## config.mk

```make
export PLATFORM = ihp-sg13g2
export DESIGN_NAME = img_frame_gen
export DESIGN_NICKNAME = d
export VERILOG_FILES = /design/src/rtl/img_frame_gen.sv
export SDC_FILE = /design/constraint.sdc
export NUM_CORES = 1
export LEC_CHECK = 0
export BUFFER_PORTS_ARGS = -buffer_cell sg13g2_buf_2
export CORE_ASPECT_RATIO = 0.9
export CORE_MARGIN = 24
export CORE_UTILIZATION = 35
export CTS_CLUSTER_DIAMETER = 50
export DETAILED_ROUTE_END_ITERATION = 16
export GPL_ROUTABILITY_DRIVEN = 0
export PLACE_DENSITY_LB_ADDON = 0.08
export SLEW_MARGIN = 20
export SYNTH_ARGS = -nofsm -noshare
export SYNTH_HDL_FRONTEND = slang
export SYNTH_SLANG_ARGS = --single-unit
```

## constraint.sdc

```tcl
create_clock -name clk -period 1.5 [get_ports clk]
set_input_delay 0.375 -clock clk [delete_from_list [all_inputs] [get_ports clk]]
set_output_delay 0.375 -clock clk [all_outputs]
set_load 0.02 [all_outputs]
```

## src/rtl/img_frame_gen.sv

```systemverilog
// rtl/img_frame_gen.sv - parallel-interface image frame transmitter with decrementing pixel pattern
//
// Emits one frame (img_fv / img_lv / img_d) per level change on cmd_frame.
// Pixels start at PixelInitial on every frame and decrement modulo 4096,
// continuing across line boundaries.
//
// Ports:
//   clk                sole clock, outputs launched on its rising edge
//   rst_               asynchronous active-low reset
//   cmd_frame          toggle command, each level change requests one frame
//   img_fv             frame valid
//   img_lv             line valid
//   img_d              pixel data, 0 whenever img_lv is low
//   status_busy        high while a frame is being emitted
//   status_frameDone   toggles once per completed frame
//   status_pixelCount  pixels emitted in the current or last frame
module img_frame_gen #(
   parameter int          ImgWidth     = 2304,
   parameter int          ImgHeight    = 1296,
   parameter int          FvToLv       = 4,
   parameter int          LineBlank    = 8,
   parameter int          LvToFv       = 4,
   parameter logic [11:0] PixelInitial = 12'hFFF
) (
   input  logic                                        clk,
   input  logic                                        rst_,
   input  logic                                        cmd_frame,
   output logic                                        img_fv,
   output logic                                        img_lv,
   output logic [11:0]                                 img_d,
   output logic                                        status_busy,
   output logic                                        status_frameDone,
   output logic [$clog2(ImgWidth*ImgHeight+1)-1:0]     status_pixelCount
);

   localparam int PcW   = $clog2(ImgWidth*ImgHeight+1);
   localparam int ColW  = (ImgWidth  > 1) ? $clog2(ImgWidth)  : 1;
   localparam int RowW  = (ImgHeight > 1) ? $clog2(ImgHeight) : 1;
   localparam int PhMax = (FvToLv > LineBlank) ?
                          ((FvToLv > LvToFv) ? FvToLv : LvToFv) :
                          ((LineBlank > LvToFv) ? LineBlank : LvToFv);
   localparam int PhW   = (PhMax > 1) ? $clog2(PhMax) : 1;

   typedef enum logic [2:0] {
      ST_INIT,
      ST_IDLE,
      ST_PRE,
      ST_LINE,
      ST_BLANK,
      ST_POST
   } state_t;

   state_t          state, state_n;
   logic            ack, ack_n;
   logic [PhW-1:0]  cnt, cnt_n;
   logic [ColW-1:0] col, col_n;
   logic [RowW-1:0] row, row_n;
   logic [11:0]     pix, pix_n;
   logic [PcW-1:0]  pc, pc_n;
   logic            done, done_n;

   always_ff @(posedge clk or negedge rst_) begin
      if (!rst_) begin
         state <= ST_INIT;
         ack   <= 1'b0;
         cnt   <= '0;
         col   <= '0;
         row   <= '0;
         pix   <= '0;
         pc    <= '0;
         done  <= 1'b0;
      end else begin
         state <= state_n;
         ack   <= ack_n;
         cnt   <= cnt_n;
         col   <= col_n;
         row   <= row_n;
         pix   <= pix_n;
         pc    <= pc_n;
         done  <= done_n;
      end
   end

   always_comb begin
      state_n = state;
      ack_n   = ack;
      cnt_n   = cnt;
      col_n   = col;
      row_n   = row;
      pix_n   = pix;
      pc_n    = pc;
      done_n  = done;
      unique case (state)
         // Absorb whatever toggle level is present at reset release.
         ST_INIT: begin
            ack_n   = cmd_frame;
            state_n = ST_IDLE;
         end
         ST_IDLE: begin
            if (cmd_frame != ack) begin
               ack_n   = cmd_frame;
               pc_n    = '0;
               pix_n   = PixelInitial;
               cnt_n   = '0;
               state_n = ST_PRE;
            end
         end
         ST_PRE: begin
            if (cnt == PhW'(FvToLv - 1)) begin
               col_n   = '0;
               row_n   = '0;
               state_n = ST_LINE;
            end else begin
               cnt_n = cnt + PhW'(1);
            end
         end
         ST_LINE: begin
            pix_n = pix - 12'd1;
            pc_n  = pc + PcW'(1);
            if (col == ColW'(ImgWidth - 1)) begin
               cnt_n = '0;
               if (row == RowW'(ImgHeight - 1)) begin
                  state_n = ST_POST;
               end else begin
                  row_n   = row + RowW'(1);
                  state_n = ST_BLANK;
               end
            end else begin
               col_n = col + ColW'(1);
            end
         end
         ST_BLANK: begin
            if (cnt == PhW'(LineBlank - 1)) begin
               col_n   = '0;
               state_n = ST_LINE;
            end else begin
               cnt_n = cnt + PhW'(1);
            end
         end
         ST_POST: begin
            if (cnt == PhW'(LvToFv - 1)) begin
               done_n  = ~done;
               state_n = ST_IDLE;
            end else begin
               cnt_n = cnt + PhW'(1);
            end
         end
         default: state_n = ST_INIT;
      endcase
   end

   // Outputs decode only registered state, so they change solely on clk
   // edges and drop together with the asynchronous reset.
   assign img_fv            = (state == ST_PRE) || (state == ST_LINE) ||
                              (state == ST_BLANK) || (state == ST_POST);
   assign img_lv            = (state == ST_LINE);
   assign img_d             = (state == ST_LINE) ? pix : 12'h000;
   assign status_busy       = img_fv;
   assign status_frameDone  = done;
   assign status_pixelCount = pc;

endmodule

```

==> results of run 1 <==
==> through the flow <==
stage | TNS (ps) | hold WS [ps]
2_1_floorplan | 0 | 282
3_3_place_gp | 0 | 268
3_5_place_dp | 0 | 276
4_1_cts | 0 | 270
5_1_grt | -58.5 | 264
6_report | 0 | 276
==> flip-flops by register name, summed over array words and instances (netlist names) <==
| signal | flops |
|---|---|
| status_pixelCount | 22 |
| pix | 12 |
| row | 11 |
| col | 12 |
| status_frameDone | 1 |
| state | 3 |
| cnt | 3 |
| ack | 1 |
==> power groups by stage <==
| stage | clock (mW) | combinational [mW] | sequential, mW |
|---|---|---|---|
| 2_1_floorplan | 0 | 1.44 | 3.02 |
| 3_3_place_gp | 0 | 2.21 | 3.04 |
| 3_5_place_dp | 0 | 2.22 | 3.04 |
| 4_1_cts | 2.35 | 2.33 | 3.02 |
| 5_1_grt | 2.42 | 2.83 | 3.06 |
| 6_report | 2.30 | 2.55 | 3.02 |
==> per-layer routing <==
metal | share of wire (%) | global-route usage [%] | up-vias
Metal1 | - | - | 1830
Metal2 | 51 | 12.4 | 1489
Metal5 | 0 | 0 | -
Metal4 | 0.80 | 0 | 0
Metal3 | 48 | 9.28 | 30
==> worst paths after layout <==
path | startpoint | to | cells after the start
max | state[2] | img_d[3] | 6
min | status_frameDone | status_frameDone | 1
max reg2reg | state[2] | row[8] | 9
min reg2reg | status_frameDone | status_frameDone | 1
max in group asynchronous | rst_ | ack | 3
min in group asynchronous | rst_ | pix[1] | 1
==> cell families (layout without fill, tap and decap cells) <==
logic type	after synthesis	after routing
flip-flops	65	65
multiplexers	12	12
XOR/XNOR	12	12
AND/OR/NAND/NOR	209	209
buffers and inverters	59	166
AO/OA/AOI/OAI	97	97
==> cell type report <==
class,count,share of cell area (%)
timing repair buffer,110,12.9
sequential,65,37.1
clock buffer,17,8.73
inverter,24,1.71
clock inverter,15,0.951
multi-input combinational,330,38.6
==> worst register-to-register path: stages, from the launching register on <==
cell	delay, ps
dfrbpq_1	170
nand3b_1	140
buf_8	120
buf_1	90
nor4_2	190
buf_2	130
buf_2	90
nand4_1	140
xor2_1	130
nor2_1	50
==> cells in the final DEF, fill, tap and decap left out, types with 8 or more instances in the layout <==
cell	n
nand3_1	17
or2_1	8
nor2_1	48
nor3_1	15
xnor2_1	9
and2_1	12
a21o_1	10
a221oi_1	8
nand4_1	8
nand2_1	29
dfrbpq_1	64
nor2b_1	13
a21oi_1	27
nor4_1	11
nand3b_1	8
mux2_1	12
buf_8	10
buf_16	18
inv_1	36
buf_2	45
buf_1	53
o21ai_1	49
==> what timing repair did <==
item,CTS,global route
hold endpoints to repair,0,0
pin swaps,1,3
setup buffers,2,9
hold buffers,0,0
cloned,0,0
setup endpoints to repair,14,20
gates resized for setup,12,20
==> metrics.yaml, run 1 <==
fin_cells: 561
routed_wl_um: 13800
crit_path_start_kind: "flop"
tightestPinTransition_ps: 327
yosys_warnings: 1
fin_crit_ps: 1420
start_util_pct: 36.4
cts_root_buf: "buf_8"
synth_compound_area_share_pct: 13.9
hpwlAfterDp_um: 10400
yosysTopAreaCell: "dfrbpq_1"
multiInputGateArea_mm2: 0.00331
p_leak_nw: 704
drv_slew: 0
die_y_um: 182
cts_buffers: 17
synthSimpleGateAreaFrac_pct: 27.8
p_int_mw: 5.59
synth-xor-area-share_pct: 2.51
grt_pass1_wl_um: 22200
cts.htree.levels: 4
cp.required_ps: 1120
syn2layout_area_growth_pct: 23.6
fp-row-count: 34
path_buf_inv: 4
drv_fanout: 1
end_kind: "output port"
timing.fmax_mhz: 705
layout.nets: 551
p_switching_mw: 2.29
hold_viol_final: 0
cts.sinks: 65
max-cap-violations: 0
synthFlopType: "dfrbpq_1"
grt_usage_pct: 5.34
cpMaxStageDelayCell: "dfrbpq_1"
coreArea_mm2: 0.0191
synth_top_area_share_pct: 45.8
postRouteAntennaNets: 0
path_cells: "nand3b_1, buf_8, buf_16, buf_8, nor2_2, buf_2"
layout-drive-gt1-share_pct: 16.2
power.density_mw_per_mm2: 917
netlist_area_mm2: 0.00695
r2r_setup_slack_ps: 130
dieArea_mm2: 0.0357
dp_cells: 518
setup_violations: 0
switching_share_pct: 29.0
relSlewSlack_pct: 86.9
insertion_delay_ps: 300
max_stage_delay_ps: 170
ys_ff_latch: 65
critPathKind: "flop to output port"
antenna_found_initial: 0
dr.pass1.iters: 4
critPathTopFamily: "buffers and inverters"
dpl-instance-area_mm2: 0.00747
synth_mux_area_share_pct: 3.13
pwr-share-clk_pct: 29.3
fin_crit_sh_pct: 94.5
utilization_pct: 45.1
clk_pin_slew_worst_paths_ps: 30
cts_buffer_depth: 2
synth_comb_area_leader: "simple AND/OR/NAND/NOR gates"
cp_max_fo: 7
ir_drop_uv: 11400
io_buffers: 40
synthCells: 454
metal4_length_um: 110
metal3_length_um: 6570
hp-class: "flop to flop"
dp_slack_ps: 123
drc_errors: 0
synth_cell_types: 32
synth_most_common_cell: "dfrbpq_1"
avgRoutedWirePerCell_um: 24.5
fillers: 1171
io_pins: 41
regArea_mm2: 0.00319
failed_checks: "fanout limit"
die_x_um: 196
rsz0062_at_grt: "true"
wl_metal2_um: 7080
ys_seq_area_share_pct: 45.8
power.total_mw: 7.87
drt_iter0_markers: 151
antennaDiodeCount: 0
vias: 3349
fin_area_mm2: 0.00859
synth_area_leaders: "dfrbpq_1, o21ai_1, nor2_1, a21oi_1, mux2_1"
finalWorstSetupSlack_ps: 81.9
nWellTaps: 0
path_common_cell: "buf_8"
grt_overflow_total: 0
finClkSkew_ps: 4.03
status: "finished with violations"
cts_tree: "built"
syn_nets: 457
grt_pass1_vias: 3512
avgViaCountPerCell: 5.97
p_comb_share_pct: 32.4
netlist_top_cells_count: "dfrbpq_1, nor2_1, o21ai_1"
grt_max_degree: 17
crit_arrival_ps: 1040
syn_area_per_cell_um2: 15.3
pwr-share-seq_pct: 38.4
Power figures use the tool's default switching activity.
==> inputs of run 2 (changes only) <==
==> constraint.sdc (replaced) <==
create_clock -name clk -period 1.5 [get_ports clk]
set_input_delay 0.3 -clock clk [delete_from_list [all_inputs] [get_ports clk]]
set_output_delay 0.3 -clock clk [all_outputs]
set_load 0.02 [all_outputs]
==> metrics.yaml, run 2 (synthesized netlist as in run 1, its figures left out) <==
use_metal4_pct: 0
cts_root_buf: "buf_8"
clk_pin_slew_worst_paths_ps: 30
coreArea_mm2: 0.0191
tightestPinTransition_ps: 282
metal3_length_um: 6660
wl_metal2_um: 6630
drt_iter0_markers: 232
postRouteAntennaNets: 0
drv_fanout: 1
metal4_length_um: 135
use_metal3_pct: 9.52
dieArea_mm2: 0.0357
cp_max_fo: 7
cts_buffers: 17
timing.fmax_mhz: 713
io_buffers: 40
die_y_um: 182
dr.pass1.iters: 4
avgViaCountPerCell: 6.06
vias: 3390
hold_viol_final: 0
crit_arrival_ps: 1100
fp-row-count: 34
hold_buffers: 0
max_stage_delay_ps: 200
layout_commonest_cell: "dfrbpq_1"
end_kind: "output port"
cts.sinks: 65
drv_slew: 0
avgRoutedWirePerCell_um: 24.0
r2r_setup_slack_ps: 120
cts_tree: "built"
crit_path_start_kind: "flop"
grt_usage_pct: 5.24
busiest_layer: "Metal2"
nWellTaps: 0
die_x_um: 196
layout_common_cells: "dfrbpq_1, nor2_1, buf_2"
layout.nets: 549
p_leak_nw: 707
antenna_found_initial: 0
setup_violations: 0
rsz0062_at_grt: "false"
cp.required_ps: 1200
grtUsagemetal2_pct: 11.6
dp_slack_ps: 106
layout-drive-gt1-share_pct: 15.2
cts_buffer_depth: 2
grt_pass1_wl_um: 21700
failed_checks: "fanout limit"
hp-class: "input pin to flop"
grt_pass1_vias: 3449
grt_max_degree: 17
hpwlAfterDp_um: 10100
insertion_delay_ps: 300
utilization_pct: 44.2
finalWorstSetupSlack_ps: 97.3
routed_wl_um: 13400
status: "finished with violations"
relSlewSlack_pct: 88.8
finClkSkew_ps: 10.1
largest_register_ffs: 22
path_cells: "nand3b_1, buf_4, inv_1, buf_8, and2_2, buf_8"
drc_errors: 0
fillers: 1184
grt_overflow_total: 0
syn2layout_area_growth_pct: 21.4
fin_crit_sh_pct: 93.5
final.setup.tns_ps: 0
ir_drop_uv: 12200
power.density_mw_per_mm2: 903
fin_crit_ps: 1400
cts.htree.levels: 4
start_util_pct: 36.4
max-cap-violations: 0
path_common_cell: "buf_8"
cpMaxStageDelayCell: "dfrbpq_2"
io_pins: 41
critPathKind: "flop to output port"
antennaDiodeCount: 0
-- run 2: cell type report --
cell class / instances / area (µm²) / area share [%]
multi-input combinational: 330 / 3290 / 39.0
sequential: 65 / 3190 / 37.8
clock inverter: 15 / 81.6 / 0.968
timing repair buffer: 108 / 992 / 11.8
inverter: 24 / 131 / 1.55
clock buffer: 17 / 749 / 8.89
-- run 2: per-stage QoR --
step / power, mW / area [µm²] / hold WS [ps] / cells
global route: 8.06 / 8430 / 209 / 559
CTS: 7.62 / 8320 / 195 / 551
finish: 7.61 / 8430 / 217 / 559
floorplan: 4.45 / 6950 / 282 / 454
detailed placement: 5.23 / 7440 / 276 / 516
global placement: 5.22 / 7440 / 269 / 516
-- run 2: timing repair --
action / CTS / global route
setup buffers: 3 / 8
resized for setup: 5 / 11
endpoints found under the hold margin: 0 / 0
pin swaps: 1 / 3
setup endpoints to repair: 15 / 30
-- run 2: worst max-delay path, delay by kind of cell (launching register included) --
family                 cells  cell delay (ps)
buffers and inverters      4              380
flip-flops                 1              200
AND/OR/NAND/NOR            2              240
-- run 2: path summary, 6_finish.rpt --
kind | start | end | depth (start not counted)
max in group asynchronous | rst_ | cnt[0] | 3
min in group asynchronous | rst_ | status_pixelCount[6] | 1
min reg2reg | status_frameDone | status_frameDone | 1
max | state[0] | img_d[10] | 6
min | cmd_frame | ack | 2
max reg2reg | state[0] | row[3] | 9
-- run 2: report_power, final --
group / total (mW) / internal [mW] / switching (mW)
clock: 2.29 / 1.62 / 0.667
combinational: 2.30 / 0.979 / 1.32
sequential: 3.02 / 2.81 / 0.211
total: 7.61 / 5.41 / 2.20
-- run 2: layer usage --
layer / vias to the layer above / part of all wire [%]
Metal1: 1833 / -
Metal2: 1529 / 49
Metal3: 28 / 50
Metal4: 0 / 1.0
Metal5: - / 0
==> inputs of run 3 (changes only) <==
--- a/config.mk
+++ b/config.mk
@@ -6,7 +6,6 @@
 export NUM_CORES = 1
 export LEC_CHECK = 0
 export BUFFER_PORTS_ARGS = -buffer_cell sg13g2_buf_2
-export CORE_ASPECT_RATIO = 0.9
 export CORE_MARGIN = 24
 export CORE_UTILIZATION = 35
 export CTS_CLUSTER_DIAMETER = 50
==> metrics.yaml, run 3 (synthesized netlist as in run 1, its figures left out) <==
status: "finished with violations"
failed_checks: "fanout limit"
hpwlAfterDp_um: 10200
die_x_um: 189
layout-drive-gt1-share_pct: 15.9
layout.nets: 545
path_cells: "nand3b_1, buf_8, buf_4, buf_8, nor2_1, buf_2"
utilization_pct: 44.0
cts_buffers: 17
cp.required_ps: 1200
path_buf_inv: 4
io_pins: 41
fin_crit_ps: 1410
antennaDiodeCount: 0
nWellTaps: 0
fin_cells: 555
critPathKind: "flop to output port"
fp-row-count: 36
drt_iter0_markers: 176
largest_register_ffs: 22
power.density_mw_per_mm2: 906
dieArea_mm2: 0.0357
cts.sinks: 65
r2r_setup_slack_ps: 110
grt_pass1_wl_um: 22100
avgRoutedWirePerCell_um: 24.6
max_stage_delay_ps: 200
tightestPinTransition_ps: 430
grt_overflow_total: 0
postRouteAntennaNets: 0
cts_root_buf: "buf_8"
relSlewSlack_pct: 82.9
end_kind: "output port"
holdWs_ps: 219
fin_crit_sh_pct: 94.0
cp_max_fo: 8
grt_pass1_vias: 3455
drc_errors: 0
start_util_pct: 36.3
timing.fmax_mhz: 709
die_y_um: 189
syn2layout_area_growth_pct: 21.2
routed_wl_um: 13600
insertion_delay_ps: 290
grt_max_degree: 17
layout_commonest_cell: "dfrbpq_1"
cts_tree: "built"
hold_viol_final: 0
path_common_cell: "buf_8"
vias: 3420
dp_cells: 514
grt_usage_pct: 5.30
crit_path_start_kind: "flop"
ir_drop_uv: 5740
crit_arrival_ps: 1110
cts.htree.levels: 4
coreArea_mm2: 0.0191
dr.pass1.iters: 4
io_buffers: 40
avgViaCountPerCell: 6.16
finClkSkew_ps: 4.88
max-cap-violations: 0
power.total_mw: 7.62
antenna_found_initial: 0
cts_buffer_depth: 2
drv_slew: 0
hp-class: "input pin to flop"
setup_violations: 0
clk_pin_slew_worst_paths_ps: 30
fin_area_mm2: 0.00842
p_leak_nw: 715
layout_common_cells: "dfrbpq_1, nor2_1, buf_2"
dpl-instance-area_mm2: 0.00741
drv_fanout: 1
critPathTopFamily: "buffers and inverters"
cpMaxStageDelayCell: "dfrbpq_2"
-- run 3: path summary, 6_finish.rpt --
kind                                       start               endpoint  cells after the start
worst max-delay path                    state[2]              img_d[11]                      6
worst min-delay path                   cmd_frame                    ack                      2
worst max register to register          state[2]                 col[1]                      9
worst min register to register  status_frameDone       status_frameDone                      1
max in group asynchronous                   rst_  status_pixelCount[19]                      3
min in group asynchronous                   rst_                 pix[8]                      1
-- run 3: per-layer routing --
metal	wire length, µm	track usage (%)	vias up
Metal1	-	-	1818
Metal2	7400	13.5	1568
Metal4	151	0	0
Metal5	0	0	-
Metal3	6090	8.24	34
-- run 3: repair_timing --
action,4_1_cts,5_1_grt
resized for setup,9,15
hold buffers,0,0
pin swaps,1,2
setup endpoints to repair,15,23
setup buffers,3,6
-- run 3: per-stage QoR --
step | worst slack (ps) | setup TNS [ps]
2_1_floorplan | 234 | 0
3_3_place_gp | 91.4 | 0
3_5_place_dp | 35.5 | 0
4_1_cts | 4.38 | 0
5_1_grt | -0.988 | -0.988
6_report | 90.0 | 0
-- run 3: area by class of cell --
| class | instances | area [µm²] |
|---|---|---|
| clock buffer | 17 | 749 |
| inverter | 24 | 136 |
| fill | 1191 | 10700 |
| timing repair buffer | 104 | 960 |
| sequential | 65 | 3190 |
| clock inverter | 15 | 81.6 |
| multi-input combinational | 330 | 3300 |
-- run 3: where the power goes --
| group | internal, mW | total, mW | switching [mW] |
|---|---|---|---|
| sequential | 2.81 | 3.03 | 0.223 |
| clock | 1.62 | 2.29 | 0.671 |
| combinational | 0.985 | 2.30 | 1.31 |
| total | 5.42 | 7.62 | 2.20 |
